===== src/rtl/song_sequencer.sv =====
// Autonomous 16-entry melody player: holds each ROM note for beats*TICKS_PER_BEAT cycles, then GAP_TICKS of silence.
// All outputs registered; first note appears one edge after start is sampled. No backpressure: stop aborts immediately.
module song_sequencer #(
    parameter int unsigned TICKS_PER_BEAT = 25_000_000,
    parameter int unsigned GAP_TICKS      = 1_000_000,
    parameter int unsigned CNT_W          = 32
) (
    input  logic        clk,
    input  logic        rst,
    input  logic        start,
    input  logic        stop,
    input  logic        loop_en,
    output logic [11:0] freq,
    output logic        note_on,
    output logic        busy,
    output logic [3:0]  step,
    output logic        done
);

    typedef enum logic [1:0] {
        IDLE = 2'd0,
        PLAY = 2'd1,
        GAP  = 2'd2
    } state_t;

    typedef struct packed {
        logic [11:0] hz;
        logic [2:0]  beats;
    } rom_entry_t;

    localparam bit             HAS_GAP  = (GAP_TICKS > 0);
    localparam logic [CNT_W-1:0] GAP_LOAD = HAS_GAP ? CNT_W'(GAP_TICKS - 1) : '0;

    function automatic rom_entry_t rom_lookup(input logic [3:0] idx);
        rom_entry_t e;
        case (idx)
            4'd0:    e = '{hz: 12'd261, beats: 3'd1};
            4'd1:    e = '{hz: 12'd293, beats: 3'd1};
            4'd2:    e = '{hz: 12'd330, beats: 3'd1};
            4'd3:    e = '{hz: 12'd349, beats: 3'd1};
            4'd4:    e = '{hz: 12'd392, beats: 3'd1};
            4'd5:    e = '{hz: 12'd440, beats: 3'd1};
            4'd6:    e = '{hz: 12'd494, beats: 3'd1};
            4'd7:    e = '{hz: 12'd0,   beats: 3'd1};
            4'd8:    e = '{hz: 12'd494, beats: 3'd1};
            4'd9:    e = '{hz: 12'd440, beats: 3'd1};
            4'd10:   e = '{hz: 12'd392, beats: 3'd1};
            4'd11:   e = '{hz: 12'd349, beats: 3'd1};
            4'd12:   e = '{hz: 12'd330, beats: 3'd1};
            4'd13:   e = '{hz: 12'd293, beats: 3'd1};
            4'd14:   e = '{hz: 12'd261, beats: 3'd2};
            default: e = '{hz: 12'd0,   beats: 3'd2};
        endcase
        return e;
    endfunction

    // Counter is loaded with duration-1 so it reads 0 on the note's final cycle.
    function automatic logic [CNT_W-1:0] note_len(input logic [2:0] beats);
        logic [CNT_W-1:0] b;
        b = (beats == 3'd0) ? CNT_W'(1) : CNT_W'(beats);
        return b * CNT_W'(TICKS_PER_BEAT) - CNT_W'(1);
    endfunction

    state_t           state_q, state_d;
    logic [CNT_W-1:0] cnt_q, cnt_d;
    logic [3:0]       step_q, step_d;
    logic [11:0]      freq_q, freq_d;
    logic             note_on_q, note_on_d;
    logic             busy_q, busy_d;
    logic             done_q, done_d;

    logic             advance;
    logic             load;
    logic [3:0]       load_idx;
    rom_entry_t       load_ent;

    always_comb begin
        state_d  = state_q;
        cnt_d    = cnt_q;
        step_d   = step_q;
        freq_d   = freq_q;
        done_d   = 1'b0;
        advance  = 1'b0;
        load     = 1'b0;
        load_idx = 4'd0;

        case (state_q)
            IDLE: begin
                if (start) begin
                    load     = 1'b1;
                    load_idx = 4'd0;
                end
            end
            PLAY: begin
                if (cnt_q != '0) begin
                    cnt_d = cnt_q - CNT_W'(1);
                end else if (HAS_GAP) begin
                    state_d = GAP;
                    cnt_d   = GAP_LOAD;
                    freq_d  = 12'd0;
                end else begin
                    advance = 1'b1;
                end
            end
            GAP: begin
                if (cnt_q != '0) begin
                    cnt_d = cnt_q - CNT_W'(1);
                end else begin
                    advance = 1'b1;
                end
            end
            default: state_d = IDLE;
        endcase

        // loop_en only matters at the wrap point after entry 15.
        if (advance) begin
            if (step_q != 4'd15) begin
                load     = 1'b1;
                load_idx = step_q + 4'd1;
            end else if (loop_en) begin
                load     = 1'b1;
                load_idx = 4'd0;
            end else begin
                state_d = IDLE;
                step_d  = 4'd0;
                freq_d  = 12'd0;
                cnt_d   = '0;
                done_d  = 1'b1;
            end
        end

        load_ent = rom_lookup(load_idx);
        if (load) begin
            state_d = PLAY;
            step_d  = load_idx;
            freq_d  = load_ent.hz;
            cnt_d   = note_len(load_ent.beats);
        end

        if (stop) begin
            state_d = IDLE;
            step_d  = 4'd0;
            freq_d  = 12'd0;
            cnt_d   = '0;
            done_d  = 1'b0;
        end

        busy_d    = (state_d != IDLE);
        note_on_d = (state_d == PLAY) && (freq_d != 12'd0);
    end

    always_ff @(posedge clk) begin
        if (rst) begin
            state_q   <= IDLE;
            cnt_q     <= '0;
            step_q    <= 4'd0;
            freq_q    <= 12'd0;
            note_on_q <= 1'b0;
            busy_q    <= 1'b0;
            done_q    <= 1'b0;
        end else begin
            state_q   <= state_d;
            cnt_q     <= cnt_d;
            step_q    <= step_d;
            freq_q    <= freq_d;
            note_on_q <= note_on_d;
            busy_q    <= busy_d;
            done_q    <= done_d;
        end
    end

    assign freq    = freq_q;
    assign note_on = note_on_q;
    assign busy    = busy_q;
    assign step    = step_q;
    assign done    = done_q;

endmodule


===== config.mk =====
export PLATFORM = ihp-sg13g2
export DESIGN_NAME = song_sequencer
export DESIGN_NICKNAME = d
export VERILOG_FILES = /design/src/rtl/song_sequencer.sv
export SDC_FILE = /design/constraint.sdc
export NUM_CORES = 1
export LEC_CHECK = 0
export ABC_AREA = 1
export BUFFER_PORTS_ARGS = -buffer_cell sg13g2_buf_2
export CORE_AREA = 18 18 117 120
export DETAILED_ROUTE_END_ITERATION = 16
export DIE_AREA = 0 0 135 138
export PLACE_DENSITY = 0.73
export SLEW_MARGIN = 20
export SYNTH_ARGS = -nofsm -noshare
export SYNTH_HDL_FRONTEND = slang
export SYNTH_SLANG_ARGS = --single-unit

===== constraint.sdc =====
create_clock -name clk -period 2.96 [get_ports clk]
set_input_delay 0.592 -clock clk [delete_from_list [all_inputs] [get_ports clk]]
set_output_delay 0.592 -clock clk [all_outputs]
set_load 0.05 [all_outputs]

==> results of run 1 <==
==> worst paths after layout <==
path                 start        to  slack, ps  depth (start not counted)
setup / recovery  cnt_q[0]   note_on        600                         16
hold / removal    freq[10]  freq[10]        300                          2
setup reg to reg  cnt_q[0]   note_on        600                         16
hold reg to reg   freq[10]  freq[10]        300                          2
==> cell families (layout without fill, tap and decap cells) <==
family	after synthesis	count (layout)	synth area share
other	1	53	0.00139
flip-flops	53	53	0.497
AND/OR/NAND/NOR	167	167	0.266
AO/OA/AOI/OAI	69	69	0.127
buffers and inverters	57	95	0.0660
XOR/XNOR	15	15	0.0417
==> sequential cells by signal, summed over array words and instances (netlist names) <==
| name | cells |
|---|---|
| freq | 12 |
| cnt_q | 32 |
| step | 4 |
| busy | 1 |
| note_on | 1 |
| state_q | 2 |
| done | 1 |
==> synthesized netlist by cell type, types with 2 or more instances <==
cell type / n / share of area
a21o_1: 3 / 0.0073
a21oi_1: 36 / 0.063
a22oi_1: 13 / 0.027
and2_1: 2 / 0.0035
buf_1: 7 / 0.0097
buf_4: 2 / 0.0056
dfrbpq_1: 53 / 0.50
inv_1: 46 / 0.048
inv_2: 2 / 0.0028
nand2_1: 44 / 0.061
nand2b_1: 7 / 0.012
nand3_1: 25 / 0.043
nand4_1: 5 / 0.010
nor2_1: 53 / 0.074
nor2_2: 4 / 0.0083
nor2b_1: 6 / 0.010
nor3_1: 11 / 0.019
nor3_2: 3 / 0.0094
nor4_1: 2 / 0.0042
o21ai_1: 16 / 0.028
or2_1: 2 / 0.0035
xnor2_1: 12 / 0.033
xor2_1: 3 / 0.0083
==> report_power, final <==
part           switching [W]  internal, W
Combinational      0.0000932    0.0000425
Clock               0.000154     0.000115
Sequential        0.00000964     0.000992
==> area by class of cell <==
type / count / area [um^2]
tie cells: 53 / 385
clock inverters: 3 / 16.3
inverters: 48 / 265
clock buffers: 9 / 131
repair buffers: 35 / 296
multi-input cells: 251 / 2270
flip-flops and latches: 53 / 2600
fillers: 546 / 3710
==> through the flow <==
stage | cell area, um^2 | total power, W | worst slack (ps) | util | hold WS [ps]
2_1_floorplan | 5600 | 0.00112 | 1170 | - | 264
3_3_place_gp | 5820 | 0.00115 | 762 | 0.601 | 278
3_5_place_dp | 5820 | 0.00115 | 638 | 0.601 | 281
4_1_cts | 5960 | 0.00142 | 607 | 0.617 | 298
5_1_grt | 5960 | 0.00147 | 295 | 0.617 | 314
6_report | 5960 | 0.00141 | 601 | 0.617 | 298
==> worst reg2reg max path: stages (launching register included) <==
cell and delay, ps:
dfrbpq_1 210, nor2_2 110, nand4_1 240, nor3_2 140, nand4_1 270, nor3_2 180
nand3_1 200, buf_1 190, nor2_1 180, inv_1 110, nor2_2 90, a21oi_1 110
nand2_1 60, nor2_1 40, nand3_1 50, nor2_1 40, nor2b_1 40
==> metal layers <==
layer   up-vias  GRT usage  wire (um)
Metal5        -          0          0
Metal3       61      0.105       3530
Metal4        0          0        244
Metal1     1355          -          -
Metal2     1077      0.187       5200
==> out/qor.txt, run 1 <==
Critical path's top delay family - simple AND/OR/NAND/NOR gates
GRT overflow - 0
CTS tree - built
GR Util All Layers - 0.0708
CTS root buf - buf_4
CP Data Required Time - 3090 ps
I/O Pins - 24
#FFs+latches synth - 53
Share of cells above drive strength 1 - 0.0951
Worst Skew - 11.1 ps
Max-cap violation count - 0
CP Cell Sequence - nor2_2 > nand4_1 > nor3_2 > nand4_1 > nor3_2 > nand3_1 > buf_1 > nor2_1 > inv_1 > nor2_2 > a21oi_1 > nand2_1 > nor2_1 > nand3_1 > nor2_1 > nor2b_1
Most frequent CP cell - nor2_1
Main synth FF type - dfrbpq_1
Initial Util - 0.540
Std-Cell Rows - 26
Clk slew on worst S/H paths - 60 ps
Clock latency on the worst-skew pair - 240 ps
N_diodes - 0
Initial DRT Pass Iterations - 4
CTS max path bufs - 2
Element type at the critical path end - register
Cell count after synthesis - 362
Crit path max fanout - 8
1st-iter DRT viols - 173
Core Footprint - 0.00967 mm^2
Worst slew margin - 0.870
Hold buffer count at CTS - 0
# Taps - 0
WL/cell - 19.9 um
Slowest-stage cell, CP - nand4_1
Layout net count - 456
Most frequent cells in the layout - 53 x nor2_1, 53 x dfrbpq_1, 53 x tiehi
CP bufs+invs - 2
Cell area after synthesis - 0.00522 mm^2
Remaining DRCs - 0
Register area share after synthesis - 0.497
First-pass GRT wire length - 14900 um
Non-Filler Instances - 452
Via density - 5.52
Max Slew Vio Count - 0
RSZ-0062 raised after global routing - false
Clock sink total - 53
Setup violations, final - 0
Die W - 135 um
Max Freq - 424 MHz
Library cells used by synthesis - 28
Area grow syn2layout - 14.2%
Final Hold Viols - 0
CP Launch Type - register
Resized Gates After CTS - 0
CP Class - register to register
Setup TNS - 0 ps
Cts bufs inserted - 9
Mapped Avg Cell Area - 14.4 um^2
Measured slew at the worst slew-check pin - 326 ps
Placed insts - 440
Largest net degree at the start of global routing - 9
Status - finished clean
CTS H-tree lvls - 3
P_leak - 247 nW
Max-fanout violation count - 0
Post-detail-place hpwl - 7080 um
Fin crit period - 2360 ps
Remaining antenna violation count - 0
Die Y - 138 um
Tcrit/Tclk final - 0.797
CP max stage delay - 270 ps
Total vias in the final route - 2493
Arr. time, crit path - 2490 ps
YS warnings - 1
Port bufs - 23
Initial antenna violation count - 0
Maximum VDD drop - 0.00214 V
Hold Crit Class - register to register
DIE AREA - 0.0186 mm^2
Post-CTS Repair Setup Buffers - 0
Vias in the first global route - 2519
Placer Congestion - 0.507
DRT Wirelength - 8980 um
PD cells - 236 mW/mm^2
(Power assumes the default switching activity.)
==> run 2: changes to the inputs <==
- ABC_AREA: 1 -> 0
- CORE_AREA: 18 18 117 120 -> 18 18 116 119
- DIE_AREA: 0 0 135 138 -> 0 0 134 137
- clock period: 2.96 -> 2.2 ns (I/O delays scaled with it)
==> out/qor.txt, run 2 <==
CTS H-tree lvls - 3 (unchanged)
1st-iter DRT viols - 227 (was 173)
Area contributors post-synth - dfrbpq_1 50%, a21oi_1 5.6%, nor2_1 4.9%, o21ai_1 4.9%, xnor2_1 3.9% (was dfrbpq_1 50%, nor2_1 7.4%, a21oi_1 6.3%, nand2_1 6.1%, inv_1 4.8%)
Reg2reg path depth - 7 (was 16)
Most frequent cells in the layout - 53 x dfrbpq_1, 53 x tiehi, 35 x nor2_1 (was 53 x nor2_1, 53 x dfrbpq_1, 53 x tiehi)
Post-detail-place hpwl - 7270 um (was 7080 um)
Element type at the critical path end - register (unchanged)
Clock latency on the worst-skew pair - 230 ps (was 240 ps)
Resized Gates After CTS - 0 (unchanged)
P_leak - 245 nW (was 247 nW)
GR Util All Layers - 0.0741 (was 0.0708)
Remaining antenna violation count - 0 (unchanged)
CP Data Required Time - 2300 ps (was 3090 ps)
Initial DRT Pass Iterations - 4 (unchanged)
Clk slew on worst S/H paths - 50 ps (was 60 ps)
CTS root buf - buf_4 (unchanged)
YS warnings - 1 (unchanged)
Mux contribution to synthesized area - 0.0105 (was 0)
Vias in the first global route - 2507 (was 2519)
Largest net degree at the start of global routing - 9 (unchanged)
Measured slew at the worst slew-check pin - 318 ps (was 326 ps)
Largest family of logic cells by synthesized area - simple AND/OR/NAND/NOR gates (unchanged)
Max-cap violation count - 0 (unchanged)
Library cells used by synthesis - 29 (was 28)
Initial antenna violation count - 0 (unchanged)
Core Footprint - 0.00958 mm^2 (was 0.00967 mm^2)
GRT overflow - 0 (unchanged)
CP Class - register to register (unchanged)
Total vias in the final route - 2432 (was 2493)
# Taps - 0 (unchanged)
Maximum VDD drop - 0.00428 V (was 0.00214 V)
Crit path max fanout - 7 (was 8)
Hold Path End - freq[11] (was freq[10])
Layout net count - 425 (was 456)
Mapped Avg Cell Area - 15.9 um^2 (was 14.4 um^2)
Die Y - 137 um (was 138 um)
Max Slew Vio Count - 0 (unchanged)
Tcrit/Tclk final - 0.892 (was 0.797)
Hold buffer count at CTS - 0 (unchanged)
Die W - 134 um (was 135 um)
RR Endpoint - cnt_q[14] (was note_on)
Filler cells - 523 (was 546)
CTS max path bufs - 2 (unchanged)
First-pass GRT wire length - 15100 um (was 14900 um)
Max Freq - 510 MHz (was 424 MHz)
Area grow syn2layout - 15.3% (was 14.2%)
Complex-gate fraction of the synthesized area - 0.127 (about the same)
I/O Pins - 24 (unchanged)
Max reg flops - 32 (unchanged)
Status - finished clean (unchanged)
Register area share after synthesis - 0.502 (was 0.497)
CP Launch Type - register (unchanged)
Worst slew margin - 0.873 (was 0.870)
DRT Wirelength - 9230 um (was 8980 um)
Area occupied by multi-input gates - 0.00240 mm^2 (was 0.00227 mm^2)
WL/cell - 21.9 um (was 19.9 um)
Worst Skew - 6.94 ps (was 11.1 ps)
Share of cells above drive strength 1 - 0.0903 (was 0.0951)
Post-CTS Repair Setup Buffers - 0 (unchanged)
Biggest register - cnt_q (unchanged)
Cell count after synthesis - 325 (was 362)
DIE AREA - 0.0184 mm^2 (was 0.0186 mm^2)
Hold Path Depth - 1 (was 2)
Area share of the leading cell type in the synthesized netlist - 0.502 (was 0.497)
Largest area contributor in the netlist - dfrbpq_1 (unchanged)
Hold Crit Class - register to register (unchanged)
RSZ-0062 raised after global routing - false (unchanged)
Storage cell area - 0.00260 mm^2 (unchanged)
Top cells by count, synth - 53 x dfrbpq_1, 35 x nor2_1, 32 x a21oi_1, 28 x o21ai_1, 27 x nand2_1 (was 53 x dfrbpq_1, 53 x nor2_1, 46 x inv_1, 44 x nand2_1, 36 x a21oi_1)
PD cells - 311 mW/mm^2 (was 236 mW/mm^2)
Max-fanout violation count - 0 (unchanged)
Main synth FF type - dfrbpq_1 (unchanged)
Setup violations, final - 0 (unchanged)
Final Hold Viols - 0 (unchanged)
#FFs+latches synth - 53 (unchanged)
Cts bufs inserted - 9 (unchanged)
R2R setup slack - 240 ps (was 600 ps)
Port bufs - 23 (unchanged)
Fin crit period - 1960 ps (was 2360 ps)
Post-synthesis xor/xnor area fraction - 0.0562 (was 0.0417)
Via density - 5.78 (was 5.52)
Count leader, synth - dfrbpq_1
CTS tree - built (unchanged)
N_diodes - 0 (unchanged)
R2r startpoint - cnt_q[20] (was cnt_q[0])
Arr. time, crit path - 2070 ps (was 2490 ps)
Std-Cell Rows - 26 (unchanged)
Final core occ - 0.622 (was 0.617)
Setup TNS - 0 ps (unchanged)
Remaining DRCs - 0 (unchanged)
Placer Congestion - 0.475 (was 0.507)
Initial Util - 0.540 (about the same)
Post-synthesis simple-gate area fraction - 0.270 (was 0.266)
HP Start - freq[11] (was freq[10])
Clock sink total - 53 (unchanged)
Cell area after synthesis - 0.00517 mm^2 (was 0.00522 mm^2)
==> run 2: cells by family (layout without fill, tap and decap cells) <==
kind of cell              Yosys count  in the layout
buffers and inverters              25             69
xor gates and xnor gates           20             20
DFF                                53             53
other                               1             53
muxes                               3              3
and+or+nand+nor                   155            155
AOI/OAI and AO/OA                  68             68
==> run 2: worst max-delay path, cell delays in order, from the launching register on <==
cell      delay [ps]
dfrbpq_1         210
nor4_1           270
nand4_1          340
nor4_2           360
a21oi_1          270
buf_1            180
buf_1            130
a21oi_1           80
==> run 2: area by class of cell <==
type                            instances  area share
Multi-Input combinational cell        246       0.402
Tie cell                               53      0.0645
Timing Repair Buffer                   47      0.0642
Inverter                               10     0.00913
Sequential cell                        53       0.436
Clock buffer                            9      0.0219
Clock inverter                          3     0.00274
==> run 2: routing by layer <==
| metal | global-route usage | vias up | routed length, um |
|---|---|---|---|
| Metal1 | - | 1307 | - |
| Metal2 | 0.192 | 1063 | 4940 |
| Metal3 | 0.112 | 60 | 3920 |
| Metal4 | 0 | 2 | 322 |
| Metal5 | 0 | - | 42 |
==> run 2: worst max-delay path by stage <==
| stage | end | startpoint | depth (start not counted) | slack [ps] |
|---|---|---|---|---|
| finish | cnt_q[14] | cnt_q[20] | 7 | 240 |
| global route | cnt_q[13] | cnt_q[20] | 7 | 80 |
| CTS | cnt_q[13] | cnt_q[20] | 7 | 270 |
| detailed placement | cnt_q[13] | cnt_q[20] | 7 | 290 |
| global placement | freq[4] | cnt_q[20] | 7 | 340 |
| floorplan | freq[0] | cnt_q[8] | 7 | 650 |
==> run 2: power by group <==
| part | internal [W] | switching (W) |
|---|---|---|
| combinational | 0.0000512 | 0.000101 |
| sequential | 0.00133 | 0.0000149 |
| clock | 0.000155 | 0.000202 |
==> run 2: through the flow <==
| step | instance area (um^2) | total power [W] | worst slack, ps | std cells | hold slack, ps |
|---|---|---|---|---|---|
| after global routing | 5960 | 0.00193 | 76.1 | 421 | 308 |
| after detailed placement | 5810 | 0.00151 | 289 | 409 | 280 |
| final | 5960 | 0.00185 | 239 | 421 | 287 |
| after CTS | 5960 | 0.00186 | 272 | 421 | 294 |
| after global placement | 5810 | 0.00151 | 337 | 409 | 270 |
| after floorplan | 5540 | 0.00147 | 649 | 377 | 253 |
==> run 3: changes to the inputs <==
- ABC_AREA: 0 -> 1
- CORE_AREA: 18 18 116 119 -> 18 18 117 120
- CTS_BUF_LIST: unset -> sg13g2_buf_8 sg13g2_buf_16
- DIE_AREA: 0 0 134 137 -> 0 0 135 138
==> out/qor.txt, run 3 (synthesis gave the netlist of run 1 again) <==
Placer Congestion - 0.519 (was 0.475)
# Taps - 0 (unchanged)
Std-Cell Rows - 26 (unchanged)
Clk slew on worst S/H paths - 30 ps (was 50 ps)
Most frequent cells in the layout - 53 x nor2_1, 53 x dfrbpq_1, 53 x tiehi (was 53 x dfrbpq_1, 53 x tiehi, 35 x nor2_1)
Post-detail-place hpwl - 7360 um (was 7270 um)
Cts bufs inserted - 9 (unchanged)
WL/cell - 19.9 um (was 21.9 um)
Measured slew at the worst slew-check pin - 270 ps (was 318 ps)
P_leak - 239 nW (was 245 nW)
Vias in the first global route - 2567 (was 2507)
Remaining DRCs - 0 (unchanged)
Die Y - 138 um (was 137 um)
Share of cells above drive strength 1 - 0.107 (was 0.0903)
Worst slew margin - 0.892 (was 0.873)
GR Util All Layers - 0.0720 (was 0.0741)
Max reg flops - 32 (unchanged)
Max Slew Vio Count - 0 (unchanged)
Remaining antenna violation count - 0 (unchanged)
1st-iter DRT viols - 160 (was 227)
R2r startpoint - cnt_q[0] (was cnt_q[20])
First-pass GRT wire length - 15300 um (was 15100 um)
CP Data Required Time - 2250 ps (was 2300 ps)
DIE AREA - 0.0186 mm^2 (was 0.0184 mm^2)
Element type at the critical path end - register (unchanged)
I/O Pins - 24 (unchanged)
Clock sink total - 53 (unchanged)
Hold buffer count at CTS - 0 (unchanged)
Max-fanout violation count - 0 (unchanged)
CTS root buf - buf_8 (was buf_4)
Clock latency on the worst-skew pair - 180 ps (was 230 ps)
Final core occ - 0.641 (was 0.622)
Max Freq - 476 MHz (was 510 MHz)
PD cells - 336 mW/mm^2 (was 311 mW/mm^2)
Final Hold Viols - 0 (unchanged)
Reg2reg path depth - 14 (was 7)
Biggest register - cnt_q (unchanged)
CTS max path bufs - 2 (unchanged)
RR Endpoint - cnt_q[3] (was cnt_q[14])
Initial Util - 0.540 (about the same)
Arr. time, crit path - 2150 ps (was 2070 ps)
CP Launch Type - register (unchanged)
Maximum VDD drop - 0.00257 V (was 0.00428 V)
Total chip power - 0.00209 W (was 0.00185 W)
DRT Wirelength - 9330 um (was 9230 um)
Initial DRT Pass Iterations - 4 (unchanged)
Max-cap violation count - 0 (unchanged)
Total vias in the final route - 2613 (was 2432)
End of the critical path - cnt_q[3] (was cnt_q[14])
CP Class - register to register (unchanged)
CTS tree - built (unchanged)
N_diodes - 0 (unchanged)
Status - finished clean (unchanged)
Via density - 5.57 (was 5.78)
CTS H-tree lvls - 3 (unchanged)
Core Footprint - 0.00967 mm^2 (was 0.00958 mm^2)
Crit path max fanout - 7 (unchanged)
Port bufs - 23 (unchanged)
R2R setup slack - 100 ps (was 240 ps)
Fin crit period - 2100 ps (was 1960 ps)
Setup violations, final - 0 (unchanged)
Largest net degree at the start of global routing - 9 (unchanged)
Initial antenna violation count - 0 (unchanged)
GRT overflow - 0 (unchanged)
Crit path from - cnt_q[0] (was cnt_q[20])
Hold Crit Class - register to register (unchanged)
Worst Skew - 2.07 ps (was 6.94 ps)
Tcrit/Tclk final - 0.955 (was 0.892)
Die W - 135 um (was 134 um)
Layout net count - 473 (was 425)
Area grow syn2layout - 18.8% (was 15.3%)
Hold slack - 285 ps (was 287 ps)
-- run 3: cell count changes in the layout (fill, tap and decap cells not counted), moves of 5 or more --
cell	before	now
nor4_1	13	2
o21ai_1	28	16
nor3_1	20	8
a22oi_1	0	13
inv_1	13	49
nand3_1	8	25
nand2_1	27	44
buf_4	9	1
nor2_1	35	53
and2_1	9	2
a221oi_1	5	0
buf_8	0	9
-- run 3: where the power goes --
group | internal, W | switching (W) | total, W
combinational | 0.0000665 | 0.000130 | 0.000196
clock | 0.000305 | 0.000230 | 0.000536
sequential | 0.00134 | 0.0000133 | 0.00135
-- run 3: stage by stage --
stage | setup TNS (ps) | instance area, um^2 | std cells | setup slack [ps]
global route | -117 | 6200 | 469 | -35.8
CTS | 0 | 6120 | 461 | 72.8
detailed placement | -28.0 | 5880 | 449 | -28.0
floorplan | 0 | 5600 | 414 | 408
finish | 0 | 6200 | 469 | 99.0
global placement | -14.0 | 5880 | 449 | -14.0
-- run 3: per-layer routing --
metal	vias to the layer above	GRT usage	routed length [um]
Metal1	1389	-	-
Metal2	1171	0.194	5310
Metal3	53	0.103	3690
Metal4	0	0.000978	333
Metal5	-	0	0
-- run 3: area by class of cell --
cell class,count,area (um^2)
flip-flops and latches,53,2600
tie cells,53,385
clock buffers,9,212
multi-input cells,251,2300
repair buffers,52,432
inverters,48,265
clock inverters,3,16.3
fillers,534,3470
-- run 3: worst min path at each step --
stage	startpoint	end	cells past startpoint
finish	cnt_q[31]	cnt_q[31]	1
detailed placement	cnt_q[31]	cnt_q[31]	1
global route	freq[10]	freq[10]	2
global placement	freq[10]	freq[10]	2
CTS	cnt_q[31]	cnt_q[31]	1
floorplan	cnt_q[31]	cnt_q[31]	1
-- run 3: critical path: stages, from the launching register on --
cell      delay, ps
dfrbpq_1        210
nor2_2          110
nand3_1         160
nor3_2          120
nand3_1         180
nor3_1          180
nand3_1         230
buf_1           120
nor2_1           70
inv_1            70
nor2_1           90
nor2_1           80
buf_1           150
a22oi_1         110
a21oi_1          80
-- run 3: what timing repair did --
| item | in CTS | in global routing |
|---|---|---|
| pin swaps | 0 | 6 |
| gates resized for setup | 1 | 2 |
| setup buffers | 0 | 8 |
| endpoints found under the setup margin | 6 | 29 |
